`config.mk`:
```
export PLATFORM = asap7
export DESIGN_NAME = out_port_scheduler_flat
export DESIGN_NICKNAME = d
export VERILOG_FILES = /design/src/rtl/out_port_scheduler_pkg.sv /design/src/rtl/out_port_scheduler_if.sv /design/src/rtl/out_port_scheduler_rr_arbiter.sv /design/src/rtl/out_port_scheduler.sv /design/src/flat_wrapper.sv
export SDC_FILE = /design/constraint.sdc
export NUM_CORES = 1
export LEC_CHECK = 0
export ABC_AREA = 1
export BUFFER_PORTS_ARGS = -buffer_cell BUFx2_ASAP7_75t_R
export CAP_MARGIN = 15
export CORE_MARGIN = 0.5
export CORE_UTILIZATION = 59
export CORNER = TC
export DETAILED_ROUTE_END_ITERATION = 7
export GPL_ROUTABILITY_DRIVEN = 0
export PLACE_DENSITY = 0.87
export SLEW_MARGIN = 25
export SYNTH_ARGS = -nofsm -noshare
export SYNTH_HDL_FRONTEND = slang
export SYNTH_HIERARCHICAL = 1
export SYNTH_MINIMUM_KEEP_SIZE = 0
export SYNTH_SLANG_ARGS = --single-unit
```
`constraint.sdc`:
```
# times in ps, capacitances in fF
create_clock -name clk -period 690 [get_ports clk]
set_input_delay 34.5 -clock clk [delete_from_list [all_inputs] [get_ports clk]]
set_output_delay 34.5 -clock clk [all_outputs]
set_load 1 [all_outputs]
```
`src/rtl/out_port_scheduler_pkg.sv`:
```
// Shared types and constants for the output-port scheduler.
// Also holds the state encoding and a small one-hot helper.
package out_port_scheduler_pkg;

  typedef logic [7:0] byte_t;

  localparam logic [1:0] StIdle = 2'd0;
  localparam logic [1:0] StXfer = 2'd1;
  localparam logic [1:0] StGap  = 2'd2;

  localparam int unsigned NPorts = 4;

  function automatic int unsigned onehot_idx(input logic [31:0] oh);
    int unsigned idx;
    idx = 0;
    for (int unsigned i = 0; i < 32; i++) begin
      if (oh[i]) idx = i;
    end
    return idx;
  endfunction

endpackage

```
`src/rtl/out_port_scheduler_if.sv`:
```
// Source-queue and output-port signals of one scheduler instance.
// The slave side is the scheduler; the master side drives the queues and the sink.
interface out_port_scheduler_if
  import out_port_scheduler_pkg::*;
#(
  parameter int unsigned N_SRC = NPorts
) ();

  logic [N_SRC-1:0]   src_valid;
  logic [N_SRC*8-1:0] src_data;
  logic [N_SRC-1:0]   src_last;
  logic [N_SRC-1:0]   src_pop;
  byte_t              port_out;
  logic               port_ready;
  logic               port_read;
  logic [N_SRC-1:0]   grant;
  logic               stall_err;

  modport master (
    output src_valid, src_data, src_last, port_read,
    input  src_pop, port_out, port_ready, grant, stall_err
  );

  modport slave (
    input  src_valid, src_data, src_last, port_read,
    output src_pop, port_out, port_ready, grant, stall_err
  );

endinterface

```
`src/rtl/out_port_scheduler_rr_arbiter.sv`:
```
// Combinational round-robin pick: first requester strictly after ptr_i,
// wrapping around, so ptr_i itself has the lowest priority.
module out_port_scheduler_rr_arbiter #(
  parameter int unsigned N = 4,
  localparam int unsigned PtrW = (N > 1) ? $clog2(N) : 1
) (
  input  logic [N-1:0]    req_i,
  input  logic [PtrW-1:0] ptr_i,
  output logic [N-1:0]    gnt_o
);

  logic [PtrW:0] pos;

  // Scan from the farthest candidate to the nearest so the nearest one wins.
  always_comb begin
    gnt_o = '0;
    pos   = '0;
    for (int unsigned k = N; k >= 1; k--) begin
      pos = {1'b0, ptr_i} + (PtrW + 1)'(k);
      if (pos >= (PtrW + 1)'(N)) pos = pos - (PtrW + 1)'(N);
      if (req_i[pos[PtrW-1:0]]) gnt_o = N'(1) << pos;
    end
  end

endmodule

```
`src/rtl/out_port_scheduler.sv`:
```
// Shares one switch output port among N_SRC packet queues: whole packets are granted
// round-robin, then streamed byte by byte under the port_ready/port_read handshake.
module out_port_scheduler
  import out_port_scheduler_pkg::*;
#(
  parameter int unsigned N_SRC     = NPorts,
  parameter int unsigned IFG       = 1,
  parameter int unsigned STALL_MAX = 255
) (
  input logic                 clk,
  input logic                 rst_n,
  out_port_scheduler_if.slave bus_io
);

  localparam int unsigned PtrW   = (N_SRC > 1) ? $clog2(N_SRC) : 1;
  localparam int unsigned GapW   = (IFG > 1) ? $clog2(IFG) : 1;
  localparam int unsigned StallW = $clog2(STALL_MAX + 1);

  logic [1:0]        state_q, state_d;
  logic [PtrW-1:0]   rr_ptr_q, rr_ptr_d;
  logic [N_SRC-1:0]  grant_q, grant_d;
  byte_t             port_out_q, port_out_d;
  logic              port_ready_q, port_ready_d;
  logic              last_loaded_q, last_loaded_d;
  logic [StallW-1:0] stall_cnt_q, stall_cnt_d;
  logic              stall_err_q, stall_err_d;
  logic [GapW-1:0]   gap_cnt_q, gap_cnt_d;

  logic [N_SRC-1:0]  arb_gnt;
  logic              sel_valid, sel_last;
  byte_t             sel_data;
  logic              load, xfer_done, stall;

  out_port_scheduler_rr_arbiter #(
    .N (N_SRC)
  ) u_arb (
    .req_i (bus_io.src_valid),
    .ptr_i (rr_ptr_q),
    .gnt_o (arb_gnt)
  );

  always_comb begin
    sel_valid = 1'b0;
    sel_last  = 1'b0;
    sel_data  = '0;
    for (int unsigned i = 0; i < N_SRC; i++) begin
      if (grant_q[i]) begin
        sel_valid = bus_io.src_valid[i];
        sel_last  = bus_io.src_last[i];
        sel_data  = bus_io.src_data[8*i +: 8];
      end
    end
  end

  assign xfer_done = port_ready_q & bus_io.port_read;
  // A new byte may enter the output register only when it is empty or draining this cycle.
  assign load  = (state_q == StXfer) & sel_valid & ~last_loaded_q &
                 (~port_ready_q | bus_io.port_read);
  assign stall = (state_q == StXfer) & ~sel_valid & ~last_loaded_q & ~port_ready_q;

  always_comb begin
    state_d       = state_q;
    rr_ptr_d      = rr_ptr_q;
    grant_d       = grant_q;
    port_out_d    = port_out_q;
    port_ready_d  = port_ready_q;
    last_loaded_d = last_loaded_q;
    stall_cnt_d   = stall_cnt_q;
    stall_err_d   = 1'b0;
    gap_cnt_d     = gap_cnt_q;

    case (state_q)
      StIdle: begin
        stall_cnt_d = '0;
        if (|bus_io.src_valid) begin
          grant_d  = arb_gnt;
          rr_ptr_d = PtrW'(onehot_idx(32'(arb_gnt)));
          state_d  = StXfer;
        end
      end
      StXfer: begin
        if (load) begin
          port_out_d    = sel_data;
          port_ready_d  = 1'b1;
          last_loaded_d = sel_last;
          stall_cnt_d   = '0;
        end else if (xfer_done) begin
          port_ready_d = 1'b0;
          if (last_loaded_q) begin
            grant_d       = '0;
            last_loaded_d = 1'b0;
            gap_cnt_d     = '0;
            state_d       = (IFG > 0) ? StGap : StIdle;
          end
        end
        // Saturating: the error fires once, then the scheduler just keeps waiting.
        if (stall && (stall_cnt_q != StallW'(STALL_MAX))) begin
          stall_cnt_d = stall_cnt_q + 1'b1;
          stall_err_d = (stall_cnt_q == StallW'(STALL_MAX - 1));
        end
      end
      StGap: begin
        if (gap_cnt_q == GapW'(IFG - 1)) begin
          state_d = StIdle;
        end else begin
          gap_cnt_d = gap_cnt_q + 1'b1;
        end
      end
      default: state_d = StIdle;
    endcase
  end

  always_ff @(posedge clk or negedge rst_n) begin
    if (!rst_n) begin
      state_q       <= StIdle;
      rr_ptr_q      <= PtrW'(N_SRC - 1);
      grant_q       <= '0;
      port_out_q    <= '0;
      port_ready_q  <= 1'b0;
      last_loaded_q <= 1'b0;
      stall_cnt_q   <= '0;
      stall_err_q   <= 1'b0;
      gap_cnt_q     <= '0;
    end else begin
      state_q       <= state_d;
      rr_ptr_q      <= rr_ptr_d;
      grant_q       <= grant_d;
      port_out_q    <= port_out_d;
      port_ready_q  <= port_ready_d;
      last_loaded_q <= last_loaded_d;
      stall_cnt_q   <= stall_cnt_d;
      stall_err_q   <= stall_err_d;
      gap_cnt_q     <= gap_cnt_d;
    end
  end

  assign bus_io.src_pop    = load ? grant_q : '0;
  assign bus_io.port_out   = port_out_q;
  assign bus_io.port_ready = port_ready_q;
  assign bus_io.grant      = grant_q;
  assign bus_io.stall_err  = stall_err_q;

endmodule

```
`src/flat_wrapper.sv`:
```
// flat-port wrapper written by rule: the top's interface ports become plain ports
module out_port_scheduler_flat import out_port_scheduler_pkg::*;
#(
  parameter int unsigned N_SRC     = NPorts,
  parameter int unsigned IFG       = 1,
  parameter int unsigned STALL_MAX = 255
)
  (clk, rst_n, bus_io_src_valid, bus_io_src_data, bus_io_src_last, bus_io_port_read, bus_io_src_pop, bus_io_port_out, bus_io_port_ready, bus_io_grant, bus_io_stall_err);
  out_port_scheduler_if #(.N_SRC(N_SRC)) bus_io_i ();
  input logic clk;
  input logic rst_n;
  input wire logic [$bits(bus_io_i.src_valid)-1:0] bus_io_src_valid;
  input wire logic [$bits(bus_io_i.src_data)-1:0] bus_io_src_data;
  input wire logic [$bits(bus_io_i.src_last)-1:0] bus_io_src_last;
  input wire logic [$bits(bus_io_i.port_read)-1:0] bus_io_port_read;
  output wire logic [$bits(bus_io_i.src_pop)-1:0] bus_io_src_pop;
  output wire logic [$bits(bus_io_i.port_out)-1:0] bus_io_port_out;
  output wire logic [$bits(bus_io_i.port_ready)-1:0] bus_io_port_ready;
  output wire logic [$bits(bus_io_i.grant)-1:0] bus_io_grant;
  output wire logic [$bits(bus_io_i.stall_err)-1:0] bus_io_stall_err;
  assign bus_io_i.src_valid = bus_io_src_valid;
  assign bus_io_i.src_data = bus_io_src_data;
  assign bus_io_i.src_last = bus_io_src_last;
  assign bus_io_i.port_read = bus_io_port_read;
  assign bus_io_src_pop = bus_io_i.src_pop;
  assign bus_io_port_out = bus_io_i.port_out;
  assign bus_io_port_ready = bus_io_i.port_ready;
  assign bus_io_grant = bus_io_i.grant;
  assign bus_io_stall_err = bus_io_i.stall_err;
  out_port_scheduler #(.N_SRC(N_SRC), .IFG(IFG), .STALL_MAX(STALL_MAX)) u_core (.clk(clk), .rst_n(rst_n), .bus_io(bus_io_i));
endmodule
```
Word-level counts from Yosys, hierarchy flattened. Cells that the tools add are included.

Register bits after elaboration: 28. Bits of input ports: 43. Output and inout bits: 18. Logic and storage cells: 121.

$add $sub $neg: 10. Order comparisons: 8. Equal/unequal tests: 10. Shifts and indexed selects: 4. Mux-type cells: 56. Bitwise operators: 11. Reductions and logical operators: 13.

Operators by type and width (count): $mux W8 (6); $mux W4 (9); $mux W1 (22); $pmux W8 S2 (1); $shl A1 B3 Y4 const A (4); $mux W2 (7); $ge A3 B3 Y1 const B (4); $lt A2 B3 Y1 const B (4); $mux W3 (4); $sub A3 B3 Y3 const B (4); $reduce_and A5 Y1 (2); $add A8 B1 Y8 const B (1); $bmux W1 S2 (4); $eq A8 B8 Y1 const B (1); $ne A8 B8 Y1 const B (1); $pmux W4 S2 (1); $reduce_and A2 Y1 (4); $and A1 B1 Y1 (7); $add A2 B2 Y3 const B (2); $ne A2 B1 Y1 const B (3); $pmux W2 S3 (1); $reduce_bool A2 Y1 (3); $ne A2 B2 Y1 const B (2); $reduce_and A4 Y1 (1); 12 further kinds (14).

Longest topological paths before layout. Gate-level depths: netlist of the first run.

Depth in word-level cells: 12. Depth in mapped cells: 10. Mapped depth without buffers: 10.

Modules after synthesis. Netlist of the first run, hierarchy kept.

Modules (own cells, without submodules): out_port_scheduler (instances 1, cells an instance 221, area each 28.256 um^2, seq. area each 10.235 um^2); out_port_scheduler_rr_arbiter (instances 1, cells an instance 45, area each 4.534 um^2, seq. area each 0.000 um^2).

Worst setup path before layout of the first run. OpenSTA, ideal clock, no wires.

Path kind: reg2reg. From: register u_core.grant_q[1], in the netlist u_core/bus_io.grant[1]. To: register u_core.stall_cnt_q[1]. Library setup time: 28.2 ps. Data arrival time: 244.3 ps. Required time: 661.8 ps. Slack: 417.4 ps. Stages on the path, launching flop included: 8. Buffers on the path: 0. Clock period less this slack: 272.6 ps. Cells stage by stage: DFFASRHQNx1 > INVx1 > NOR3x1 > OAI21x1 > AOI21x1 > OAI21x1 > NAND2x2 > OAI21x1.

Word-level cells in the longest chain between the ends: 10. Elaborated cells between the ends (all ways): 15. Classes of those cells: 1 x eq/ne; 5 x mux; 7 x bitwise; 2 x reduce/logical.

Ends and longest elaborated chain: start: declaration (RTL line out_port_scheduler.sv:21) `logic [N_SRC-1:0] grant_q, grant_d;`; start signal: assignment (RTL line out_port_scheduler.sv:127) `grant_q <= grant_d;`; $mux W1 (*) (3 in a row) (RTL line out_port_scheduler.sv:47) `if (grant_q[i]) begin`; $not A1 Y1 (RTL line out_port_scheduler.sv:59) `assign stall = (state_q == StXfer) & ~sel_valid & ~last_loaded_q & ~port_ready_q;`; $and A1 B1 Y1 (3 in a row) (RTL line out_port_scheduler.sv:59); $logic_and A1 B1 Y1 (RTL line out_port_scheduler.sv:97) `if (stall && (stall_cnt_q != StallW'(STALL_MAX))) begin`; $mux W8 / $ne A3 B2 Y1 (equally long branches); $pmux W8 S2 / $reduce_and A2 Y1 (equally long branches); end signal: assignment (RTL line out_port_scheduler.sv:131) `stall_cnt_q <= stall_cnt_d;`; end: declaration (RTL line out_port_scheduler.sv:25) `logic [StallW-1:0] stall_cnt_q, stall_cnt_d;`.

Every way passes the cells marked *; elsewhere a longest branch is shown, timed or not. A chain may end at the register's enable or synchronous reset.

Worst setup path after layout of the first run.
From: register u_core.grant_q[2], in the netlist u_core/bus_io.grant[2]. To: output bus_io_src_pop[2].

Word-level cells in the longest chain between the ends: 6.

Ends and longest elaborated chain: $mux W1 (2 in a row) (RTL line out_port_scheduler.sv:47); $and A1 B1 Y1 (3 in a row) (RTL line out_port_scheduler.sv:57) `assign load = (state_q == StXfer) & sel_valid & ~last_loaded_q &`; $mux W4 (*) (RTL line out_port_scheduler.sv:137) `assign bus_io.src_pop = load ? grant_q : '0;`; end: declaration (RTL line flat_wrapper.sv:16) `output wire logic [$bits(bus_io_i.src_pop)-1:0] bus_io_src_pop;`.

Marked as above.

==> results.py, run 1 <==
metrics = {
    "synthesis": {
        "netlist_top_cells_count": "NOR2x1 (38), INVx1 (36), NAND2x1 (32), OAI21x1 (32), DFFASRHQNx1 (27)",
        "syn_avg_cell_area_um2": 0.123,
        "synth-simple-area-share": 0.285,
        "synthFlopType": "DFFASRHQNx1",
        "syn_area_um2": 32.8,
        "ys.warnings.count": 34,
        "synth_comb_area_leader": "simple AND/OR/NAND/NOR gates",
        "yosys-top-cells-area": "DFFASRHQNx1 (31%), OAI21x1 (11%), NOR2x1 (10%), NAND2x1 (8.5%), AO21x1 (5.9%)",
        "syn_inst": 266,
        "synthXorXnorAreaFrac": 0.0302,
        "yosysMostFrequentCell": "NOR2x1",
        "synthArstFlopShare": 1.00,
        "synth_fa_ha_area_frac": 0,
        "synth_top_area_share": 0.312,
        "synth_compound_area_frac": 0.281,
        "synth-seq-cells": 27,
        "synth_cell_type_count": 30,
        "seq_area_frac_synth": 0.312,
        "yosys.area.top_type": "DFFASRHQNx1",
    },
    "die": {
        "core_area_um2": 53.9,
        "die_area_um2": 71.5,
        "io_pins": 61,
        "die_y_um": 8.45,
        "start_util": 0.608,
        "rows": 27,
        "die_w_um": 8.45,
    },
    "min_path": {
        "hold_class": "primary input to asynchronous set/reset pin",
    },
    "outcome": {
        "outcome": "completed",
    },
    "power": {
        "p_per_area_mw_per_mm2": 8970,
        "vdd_drop_max_mv": 2.34,
        "p_leak_uw": 0.0278,
        "power.total_uw": 351,
    },
    "timing": {
        "final-setup-viol-count": 0,
        "drv_slew": 0,
        "relSlewSlack": 0.340,
        "hold_violations": 0,
        "grt_setup_unrepaired": "false",
        "clock_skew_ps": 6.87,
        "min_period_ps": 432,
        "tns_ps": 0,
        "min_period_over_period": 0.627,
        "fmax_mhz": 2310,
        "tightest_slew_ps": 211,
    },
    "route": {
        "detail-route-antenna-nets": 0,
        "vias": 2528,
        "drtIter0Drc": 25,
        "drc": 0,
        "routedLengthm2_um": 209,
        "wl_per_cell_um": 1.57,
        "viasPerCell": 6.34,
        "route.m4.wl_um": 63,
        "dr.pass1.iters": 2,
        "wl_m3_um": 335,
        "wl_um": 628,
    },
    "finish": {
        "antenna_cells": 0,
        "nets": 389,
        "synthToLayoutAreaGrowth_pct": 19.3,
        "drive_gt1_frac": 0.246,
        "fin_util": 0.726,
        "fillers": 314,
        "regArea_um2": 10.2,
        "multiInputGateArea_um2": 19.5,
        "instances_no_fill": 399,
    },
    "clock_tree": {
        "path_clk_slew_ps": 54,
        "numCtsBuffers": 3,
        "cts_sinks": 27,
        "cts_buffer_depth": 2,
        "clk_latency_ps": 54,
        "cts_resized": 0,
        "ctsRootBufferMaster": "BUFx2",
        "cts_tree": "done",
        "cts_max_level": 1,
    },
    "setup_path": {
        "cpMostUsedCell": "AOI21x1",
        "reg2regPathDepth": 7,
        "r2r-start": "u_core/bus_io.grant[1]",
        "arrival_ps": 398,
        "crit_chain": "INVx1 > AOI21x1 > AOI21x1 > OAI21x1 > NOR2x1 > BUFx2",
        "r2r-end": "u_core/stall_cnt_q[4]",
        "setup.worst_path.start_class": "flip-flop",
        "endpoint_kind": "output port",
        "endpoint": "bus_io_src_pop[2]",
        "required_ps": 656,
        "cpMaxStageDelayCell": "DFFASRHQNx1",
        "crit_path_start": "u_core/bus_io.grant[2]",
        "crit_type": "flip-flop to output port",
        "crit_fanout": 14,
        "crit_path_max_incr_delay_ps": 131,
        "rrSetupSlack_ps": 286,
    },
    "global_routing": {
        "grt_overflow_total": 0,
        "grt_first_pass_wirelength_mm": 1.05,
        "track_usage": 0.117,
        "grt_pass1_vias": 2420,
        "grt_max_degree": 28,
    },
    "flow_run": {
        "drv_cap": 0,
    },
    "place": {
        "io_buffer_count": 60,
        "dp_cells": 394,
        "post-dp-hpwl_um": 514,
    },
}
-- cell type report --
| type | instances | area share |
|---|---|---|
| Timing Repair Buffer | 61 | 0.114 |
| Tie cell | 27 | 0.0302 |
| Clock inverter | 1 | 0.00298 |
| Sequential cell | 27 | 0.262 |
| Clock buffer | 3 | 0.00559 |
| Tap cell | 54 | 0.0402 |
| Multi-Input combinational cell | 186 | 0.499 |
| Inverter | 40 | 0.0466 |
-- placed cells by master (no fill, tap or decap), drive strengths merged --
master	instances
DFFASRHQN	27
NOR3	4
NOR2	41
XOR2	5
XNOR2	1
AND2	2
AND5	1
NAND2	35
NAND3	1
AOI21	14
OAI22	9
AOI211	1
INV	41
BUF	64
OA21	2
OR3	1
OR4	1
AO21	22
AND3	12
OAI21	32
OA211	2
TIEHI	27
-- layer usage --
metal	up-vias	part of all wire	global-route usage
M7	-	0	0
M6	0	0	0
M5	0	0.030	0.0233
M4	31	0.10	0.0174
M3	158	0.53	0.258
M2	1350	0.33	0.265
M1	989	-	-
-- flip-flops by register name, summed over array words and instances, names as in the netlist --
signal                    cells
u_core/stall_cnt_q            8
u_core/state_q                2
u_core/bus_io.grant           4
u_core/bus_io.port_ready      1
u_core/bus_io.port_out        8
u_core/bus_io.stall_err       1
u_core/rr_ptr_q               2
u_core/last_loaded_q          1
-- cell families after synthesis --
logic type      count (synthesis)
xor+xnor                        6
flops                          27
buf+inv                        52
simple gates                   98
compound gates                 82
other cells                     1
-- stage by stage --
step,worst slack [ps],hold slack (ps),cell area (µm²)
2_1_floorplan,417,7.83,33.9
3_5_place_dp,296,57.6,38.7
3_3_place_gp,304,56.3,38.7
6_report,258,1.23,39.1
5_1_grt,240,4.25,39.1
4_1_cts,258,6.43,39.1
-- worst min-delay path by stage --
stage	end	depth (start not counted)	slack, ps	start
3_5_place_dp	u_core/last_loaded_q	1	58	u_core/last_loaded_q
3_3_place_gp	u_core/rr_ptr_q[1]	1	56	u_core/rr_ptr_q[1]
5_1_grt	u_core/stall_cnt_q[2]	2	4	rst_n
6_report	u_core/stall_cnt_q[2]	2	1	rst_n
4_1_cts	u_core/state_q[0]	2	6	rst_n
2_1_floorplan	u_core/rr_ptr_q[0]	0	8	rst_n
-- where the power goes --
part | internal [µW] | switching [µW] | total, µW
clock | 5.64 | 15.8 | 21.5
combinational | 92.8 | 149 | 241
sequential | 64.4 | 23.8 | 88.3
-- worst max-delay path, delay by kind of cell, from the launching register on --
| kind | cells | cell delay [ps] |
|---|---|---|
| and+or+nand+nor | 1 | 19 |
| AOI/OAI and AO/OA | 3 | 93 |
| DFF | 1 | 131 |
| buffers and inverters | 2 | 99 |
-- timing repair --
item | 4_1_cts | 5_1_grt
hold endpoints to repair | 25 | 0
setup buffers | 0 | 0
hold buffers | 1 | 0
Note: power is estimated with default switching activity, not from simulation.
==> run 2: changes to the inputs <==
--- a/config.mk
+++ b/config.mk
@@ -5,15 +5,15 @@
 export SDC_FILE = /design/constraint.sdc
 export NUM_CORES = 1
 export LEC_CHECK = 0
-export ABC_AREA = 1
+export ABC_AREA = 0
 export BUFFER_PORTS_ARGS = -buffer_cell BUFx2_ASAP7_75t_R
 export CAP_MARGIN = 15
 export CORE_MARGIN = 0.5
-export CORE_UTILIZATION = 59
+export CORE_UTILIZATION = 54
 export CORNER = TC
 export DETAILED_ROUTE_END_ITERATION = 7
 export GPL_ROUTABILITY_DRIVEN = 0
-export PLACE_DENSITY = 0.87
+export PLACE_DENSITY = 0.82
 export SLEW_MARGIN = 25
 export SYNTH_ARGS = -nofsm -noshare
 export SYNTH_HDL_FRONTEND = slang
==> constraint.sdc (replaced) <==
# times in ps, capacitances in fF
create_clock -name clk -period 450 [get_ports clk]
set_input_delay 22.5 -clock clk [delete_from_list [all_inputs] [get_ports clk]]
set_output_delay 22.5 -clock clk [all_outputs]
set_load 1 [all_outputs]
==> run 2 against run 1 <==
  * Wire length fell by 8.8%
  * Critical endpoint is now u_core/stall_cnt_q[1]
  * Synthesized cell count is 22% lower
  * Count of clock-buffer cells in the layout unchanged
  * Sequential share of layout area rose by 2.8 points
  * Via count decreased by 7.4%
  * First-iteration DRC count rose to 3.2 times the previous value
  * Die area shrank 4.8%
  * Largest power group unchanged
==> results.py, run 2 <==
metrics = {
    "outcome": {
        "outcome": "completed",
    },
    "global_routing": {
        "grt.m3_usage": 0.223,
        "track_usage": 0.105,
        "grt_first_pass_wirelength_um": 909,
        "grt_max_degree": 25,
        "grtUsagem2": 0.224,
        "top_usage_layer": "M2",
        "use_m4": 0.0234,
        "grt_pass1_vias": 2127,
        "grt_overflow_total": 0,
    },
    "synthesis": {
        "syn_area_um2": 28.4,
        "netlist_top_cells_count": "INVx1 (33), DFFASRHQNx1 (27), AND2x2 (17)",
        "syn_inst": 207,
        "synth_cell_type_count": 37,
        "syn_avg_cell_area_um2": 0.137,
        "ys.warnings.count": 34,
        "yosys.area.top_type": "DFFASRHQNx1",
        "yosys-top-cells-area": "DFFASRHQNx1 (36%), OA31x2 (6.9%), AO221x1 (5.7%), AND2x2 (5.2%), INVx1 (5.1%)",
        "yosysMostFrequentCell": "INVx1",
        "seq_area_frac_synth": 0.361,
        "synthArstFlopShare": 1.00,
        "synth_top_area_share": 0.361,
        "synthFlopType": "DFFASRHQNx1",
        "synth-seq-cells": 27,
    },
    "power": {
        "swShare": 0.430,
        "p_leak_uw": 0.0236,
        "p_per_area_mw_per_mm2": 12200,
        "p_int_uw": 246,
        "vdd_drop_max_mv": 2.99,
        "pwr-share-clk": 0.071,
        "power.share.sequential": 0.286,
        "power_frac_comb": 0.643,
        "p_sw_uw": 186,
    },
    "finish": {
        "final_common_cell": "BUFx2",
        "antenna_cells": 0,
        "layout_common_cells": "BUFx2 (76), INVx1 (33), DFFASRHQNx1 (27), TIEHIx1 (27), AND2x2 (17)",
        "drive_gt1_frac": 0.455,
        "nets": 341,
        "synthToLayoutAreaGrowth_pct": 24.7,
        "fillers": 275,
        "regArea_um2": 10.2,
        "multiInputGateArea_um2": 15.3,
    },
    "route": {
        "route.m4.wl_um": 49,
        "detail-route-antenna-nets": 0,
        "wl_per_cell_um": 1.64,
        "vias": 2341,
        "wl_um": 573,
        "viasPerCell": 6.71,
        "drtIter0Drc": 80,
        "routedLengthm2_um": 180,
        "wl_m3_um": 308,
        "dr.pass1.iters": 4,
        "drc": 0,
    },
    "timing": {
        "final-setup-viol-count": 0,
        "tns_ps": 0,
        "min_period_ps": 388,
        "drv_slew": 0,
        "tightest_slew_ps": 146,
        "relSlewSlack": 0.544,
        "hold_violations": 0,
        "fmax_mhz": 2580,
        "clock_skew_ps": 5.71,
        "grt_setup_unrepaired": "false",
        "min_period_over_period": 0.862,
        "holdWs_ps": 3.18,
    },
    "setup_path": {
        "endpoint_kind": "flip-flop",
        "crit_fanout": 13,
        "crit_type": "flip-flop to flip-flop",
        "setup.worst_path.start_class": "flip-flop",
        "required_ps": 487,
        "arrival_ps": 425,
    },
    "clock_tree": {
        "cts_max_level": 1,
        "ctsRootBufferMaster": "BUFx2",
        "path_clk_slew_ps": 48,
        "cts_sinks": 27,
        "postCtsSetupBuffers": 0,
        "cts_tree": "done",
        "cts_buffer_depth": 2,
        "clk_latency_ps": 52,
        "numCtsBuffers": 3,
    },
    "place": {
        "io_buffer_count": 60,
        "post-dp-hpwl_um": 432,
    },
    "min_path": {
        "hold_class": "primary input to flip-flop",
    },
    "die": {
        "die_w_um": 8.25,
        "die_area_um2": 68.0,
        "core_area_um2": 50.4,
        "io_pins": 61,
        "start_util": 0.563,
        "die_y_um": 8.25,
        "rows": 26,
    },
    "flow_run": {
        "drv_cap": 0,
    },
}
## run 2: power groups by stage
stage | sequential (µW) | combinational (µW) | clock [µW]
6_report | 124 | 278 | 30.5
5_1_grt | 125 | 290 | 33.3
4_1_cts | 124 | 276 | 31.3
3_5_place_dp | 126 | 275 | 0
3_3_place_gp | 125 | 272 | 0
2_1_floorplan | 120 | 247 | 0
## run 2: cell families (layout without fill, tap and decap cells)
family                    after synthesis  count (layout)  share of synthesized area
xor gates and xnor gates                1               1                    0.00565
buffers and inverters                  48             112                      0.100
AOI/OAI and AO/OA                      79              79                      0.366
and+or+nand+nor                        51              51                      0.166
DFF                                    27              27                      0.361
other                                   1              27                    0.00154
## run 2: repair_timing
action                    in CTS  in global routing
hold buffers                   5                  8
hold endpoints to repair      28                  8
gates resized for setup        0                  0
## run 2: worst paths after layout
path | slack [ps] | end | from | cells after the start
max | 62 | u_core/stall_cnt_q[1] | u_core/bus_io.grant[2] | 5
min | 3 | u_core/bus_io.port_out[3] | bus_io_src_data[27] | 3
max reg2reg | 62 | u_core/stall_cnt_q[1] | u_core/bus_io.grant[2] | 5
min reg2reg | 56 | u_core/rr_ptr_q[0] | u_core/rr_ptr_q[0] | 1
max in group asynchronous | 347 | u_core/bus_io.port_out[6] | rst_n | 6
min in group asynchronous | 18 | u_core/bus_io.port_out[2] | rst_n | 5
## run 2: cell type report
class,count,area share
clock buffer,3,0.00618
clock inverter,1,0.00247
inverter,35,0.0441
multi-input combinational,131,0.431
sequential,27,0.289
tap,52,0.0429
tie,27,0.0334
timing repair buffer,73,0.150
## run 2: layer usage
metal / up-vias / share of wire
M4: 46 / 0.086
M1: 892 / -
M2: 1251 / 0.31
M5: 0 / 0.058
M7: - / 0
M3: 152 / 0.54
M6: 0 / 0
## run 2: metrics by stage
| step | util | std cells | setup WS (ps) | cell area (µm²) | total power, µW |
|---|---|---|---|---|---|
| finish | 0.702 | 349 | 62.1 | 35.4 | 432 |
| global route | 0.702 | 349 | 52.6 | 35.4 | 449 |
| CTS | 0.690 | 341 | 71.6 | 34.8 | 431 |
| detailed placement | 0.677 | 332 | 79.2 | 34.1 | 401 |
| global placement | 0.677 | 332 | 85.3 | 34.1 | 398 |
| floorplan | - | 233 | 200 | 29.5 | 368 |
## run 2: worst max-delay path, cell delays in order (launching register included)
cell	delay [ps]
DFFASRHQNx1	97
INVx1	56
AO221x1	44
AOI211x1	74
AOI22x1	57
OA31x2	41
==> run 3: changes to the inputs <==
--- a/config.mk
+++ b/config.mk
@@ -8,9 +8,10 @@
 export ABC_AREA = 0
 export BUFFER_PORTS_ARGS = -buffer_cell BUFx2_ASAP7_75t_R
 export CAP_MARGIN = 15
-export CORE_MARGIN = 0.5
+export CORE_MARGIN = 1
 export CORE_UTILIZATION = 54
 export CORNER = TC
+export CTS_BUF_LIST = BUFx16f_ASAP7_75t_R
 export DETAILED_ROUTE_END_ITERATION = 7
 export GPL_ROUTABILITY_DRIVEN = 0
 export PLACE_DENSITY = 0.82
==> run 3 against run 2 <==
  * Worst setup slack improved by 11 ps
  * Combinational power hardly changed
  * Worst hold slack better by 0.77 ps
  * Count of clock-buffer cells in the layout is the same
  * Critical path type unchanged
  * Largest power group unchanged
==> results.py, run 3 (same netlist as run 2, synthesis figures left out) <==
metrics = {
    "outcome": {
        "outcome": "completed",
    },
    "finish": {
        "fillers": 291,
        "regArea_um2": 10.2,
        "drive_gt1_frac": 0.430,
        "synthToLayoutAreaGrowth_pct": 23.9,
        "layout_common_cells": "BUFx2 (60), INVx1 (33), DFFASRHQNx1 (27), TIEHIx1 (27), AND2x2 (17)",
        "multiInputGateArea_um2": 15.3,
        "instances_no_fill": 336,
        "final_common_cell": "BUFx2",
        "nets": 328,
        "antenna_cells": 0,
    },
    "setup_path": {
        "crit_fanout": 13,
        "required_ps": 470,
        "crit_path_max_incr_delay_ps": 86,
        "setup.worst_path.start_class": "flip-flop",
        "cpMaxStageDelayCell": "DFFASRHQNx1",
        "arrival_ps": 397,
        "endpoint_kind": "flip-flop",
        "crit_chain": "INVx1 > AO221x1 > AOI211x1 > AOI22x1 > OA31x2",
        "crit_type": "flip-flop to flip-flop",
    },
    "place": {
        "post-dp-hpwl_um": 467,
        "pre_cts_slack_ps": 78.8,
        "dp_cells": 332,
        "io_buffer_count": 60,
    },
    "timing": {
        "drv_slew": 0,
        "hold_violations": 0,
        "final-setup-viol-count": 0,
        "fmax_mhz": 2650,
        "tns_ps": 0,
        "min_period_over_period": 0.838,
        "min_period_ps": 377,
        "setup_slack_ps": 73.1,
        "relSlewSlack": 0.554,
        "clock_skew_ps": 2.33,
        "grt_setup_unrepaired": "false",
        "tightest_slew_ps": 143,
    },
    "clock_tree": {
        "cts_sinks": 27,
        "ctsRootBufferMaster": "BUFx16f",
        "postCtsSetupBuffers": 0,
        "cts_max_level": 1,
        "cts_buffer_depth": 2,
        "path_clk_slew_ps": 13,
        "clk_latency_ps": 38,
        "cts_tree": "done",
        "cts_resized": 0,
        "cts.hold.buffers_added": 0,
        "numCtsBuffers": 3,
    },
    "route": {
        "detail-route-antenna-nets": 0,
        "drc": 0,
        "dr.pass1.iters": 4,
        "drtIter0Drc": 81,
        "wl_per_cell_um": 1.77,
        "viasPerCell": 6.74,
        "wl_um": 594,
        "vias": 2263,
    },
    "die": {
        "rows": 26,
        "core_area_um2": 50.4,
        "die_w_um": 9.25,
        "start_util": 0.563,
        "die_y_um": 9.25,
        "io_pins": 61,
        "die_area_um2": 85.5,
    },
    "global_routing": {
        "grt_overflow_total": 0,
        "grt_pass1_vias": 2132,
        "grt_first_pass_wirelength_um": 966,
        "grt_max_degree": 28,
        "track_usage": 0.0856,
    },
    "power": {
        "p_leak_uw": 0.0241,
        "p_per_area_mw_per_mm2": 13500,
        "vdd_drop_max_mv": 5.22,
    },
    "flow_run": {
        "drv_cap": 0,
    },
    "min_path": {
        "hold_class": "primary input to asynchronous set/reset pin",
    },
}
## run 3: cell count changes in the layout (fill, tap and decap cells not counted), sizes merged
| cell | before | now |
|---|---|---|
| BUF | 76 | 63 |
## run 3: per-stage QoR
step	instance area (µm²)	power, µW	hold WS (ps)	util
5_1_grt	35.2	494	7.96	0.698
6_report	35.2	476	3.95	0.698
3_5_place_dp	34.1	402	47.5	0.677
3_3_place_gp	34.1	398	47.5	0.677
4_1_cts	35.2	476	5.65	0.698
2_1_floorplan	29.5	368	-4.17	-
## run 3: path summary, 6_finish.rpt
check	depth (start not counted)	to	from	slack, ps
hold reg to reg	1	u_core/rr_ptr_q[0]	u_core/rr_ptr_q[0]	57
hold / removal	1	u_core/bus_io.port_ready	rst_n	4
min in group clk	2	u_core/state_q[1]	bus_io_port_read	14
max in group asynchronous	1	u_core/rr_ptr_q[1]	rst_n	390
setup reg to reg	5	u_core/stall_cnt_q[1]	u_core/bus_io.grant[2]	73
setup / recovery	5	u_core/stall_cnt_q[1]	u_core/bus_io.grant[2]	73
## run 3: layout make-up
class / count / share of cell area
Tap cell: 52 / 0.0431
Timing Repair Buffer: 60 / 0.124
Tie cell: 27 / 0.0336
Clock buffer: 3 / 0.0274
Multi-Input combinational cell: 131 / 0.434
Inverter: 35 / 0.0444
Clock inverter: 1 / 0.00249
Sequential cell: 27 / 0.291
## run 3: power breakdown
group | switching, µW | internal (µW) | leakage, µW
clock network | 26.5 | 47.4 | 0.00164
logic | 142 | 135 | 0.0180
registers | 22.3 | 103 | 0.00446
## run 3: metal layers
layer  wire (µm)  part of all wire  up-vias  global-route usage
M4            49             0.082       46              0.0203
M6             0                 0        0                   0
M5            41             0.069        0              0.0375
M3           303              0.51      153               0.176
M7             0                 0        -                   0
M1             -                 -      866                   -
M2           201              0.34     1198               0.185
## run 3: critical path, delay by kind of cell, from the launching register on
| family | cells | cell delay (ps) |
|---|---|---|
| flip-flops | 1 | 86 |
| AO/OA/AOI/OAI | 4 | 215 |
| buffers and inverters | 1 | 56 |
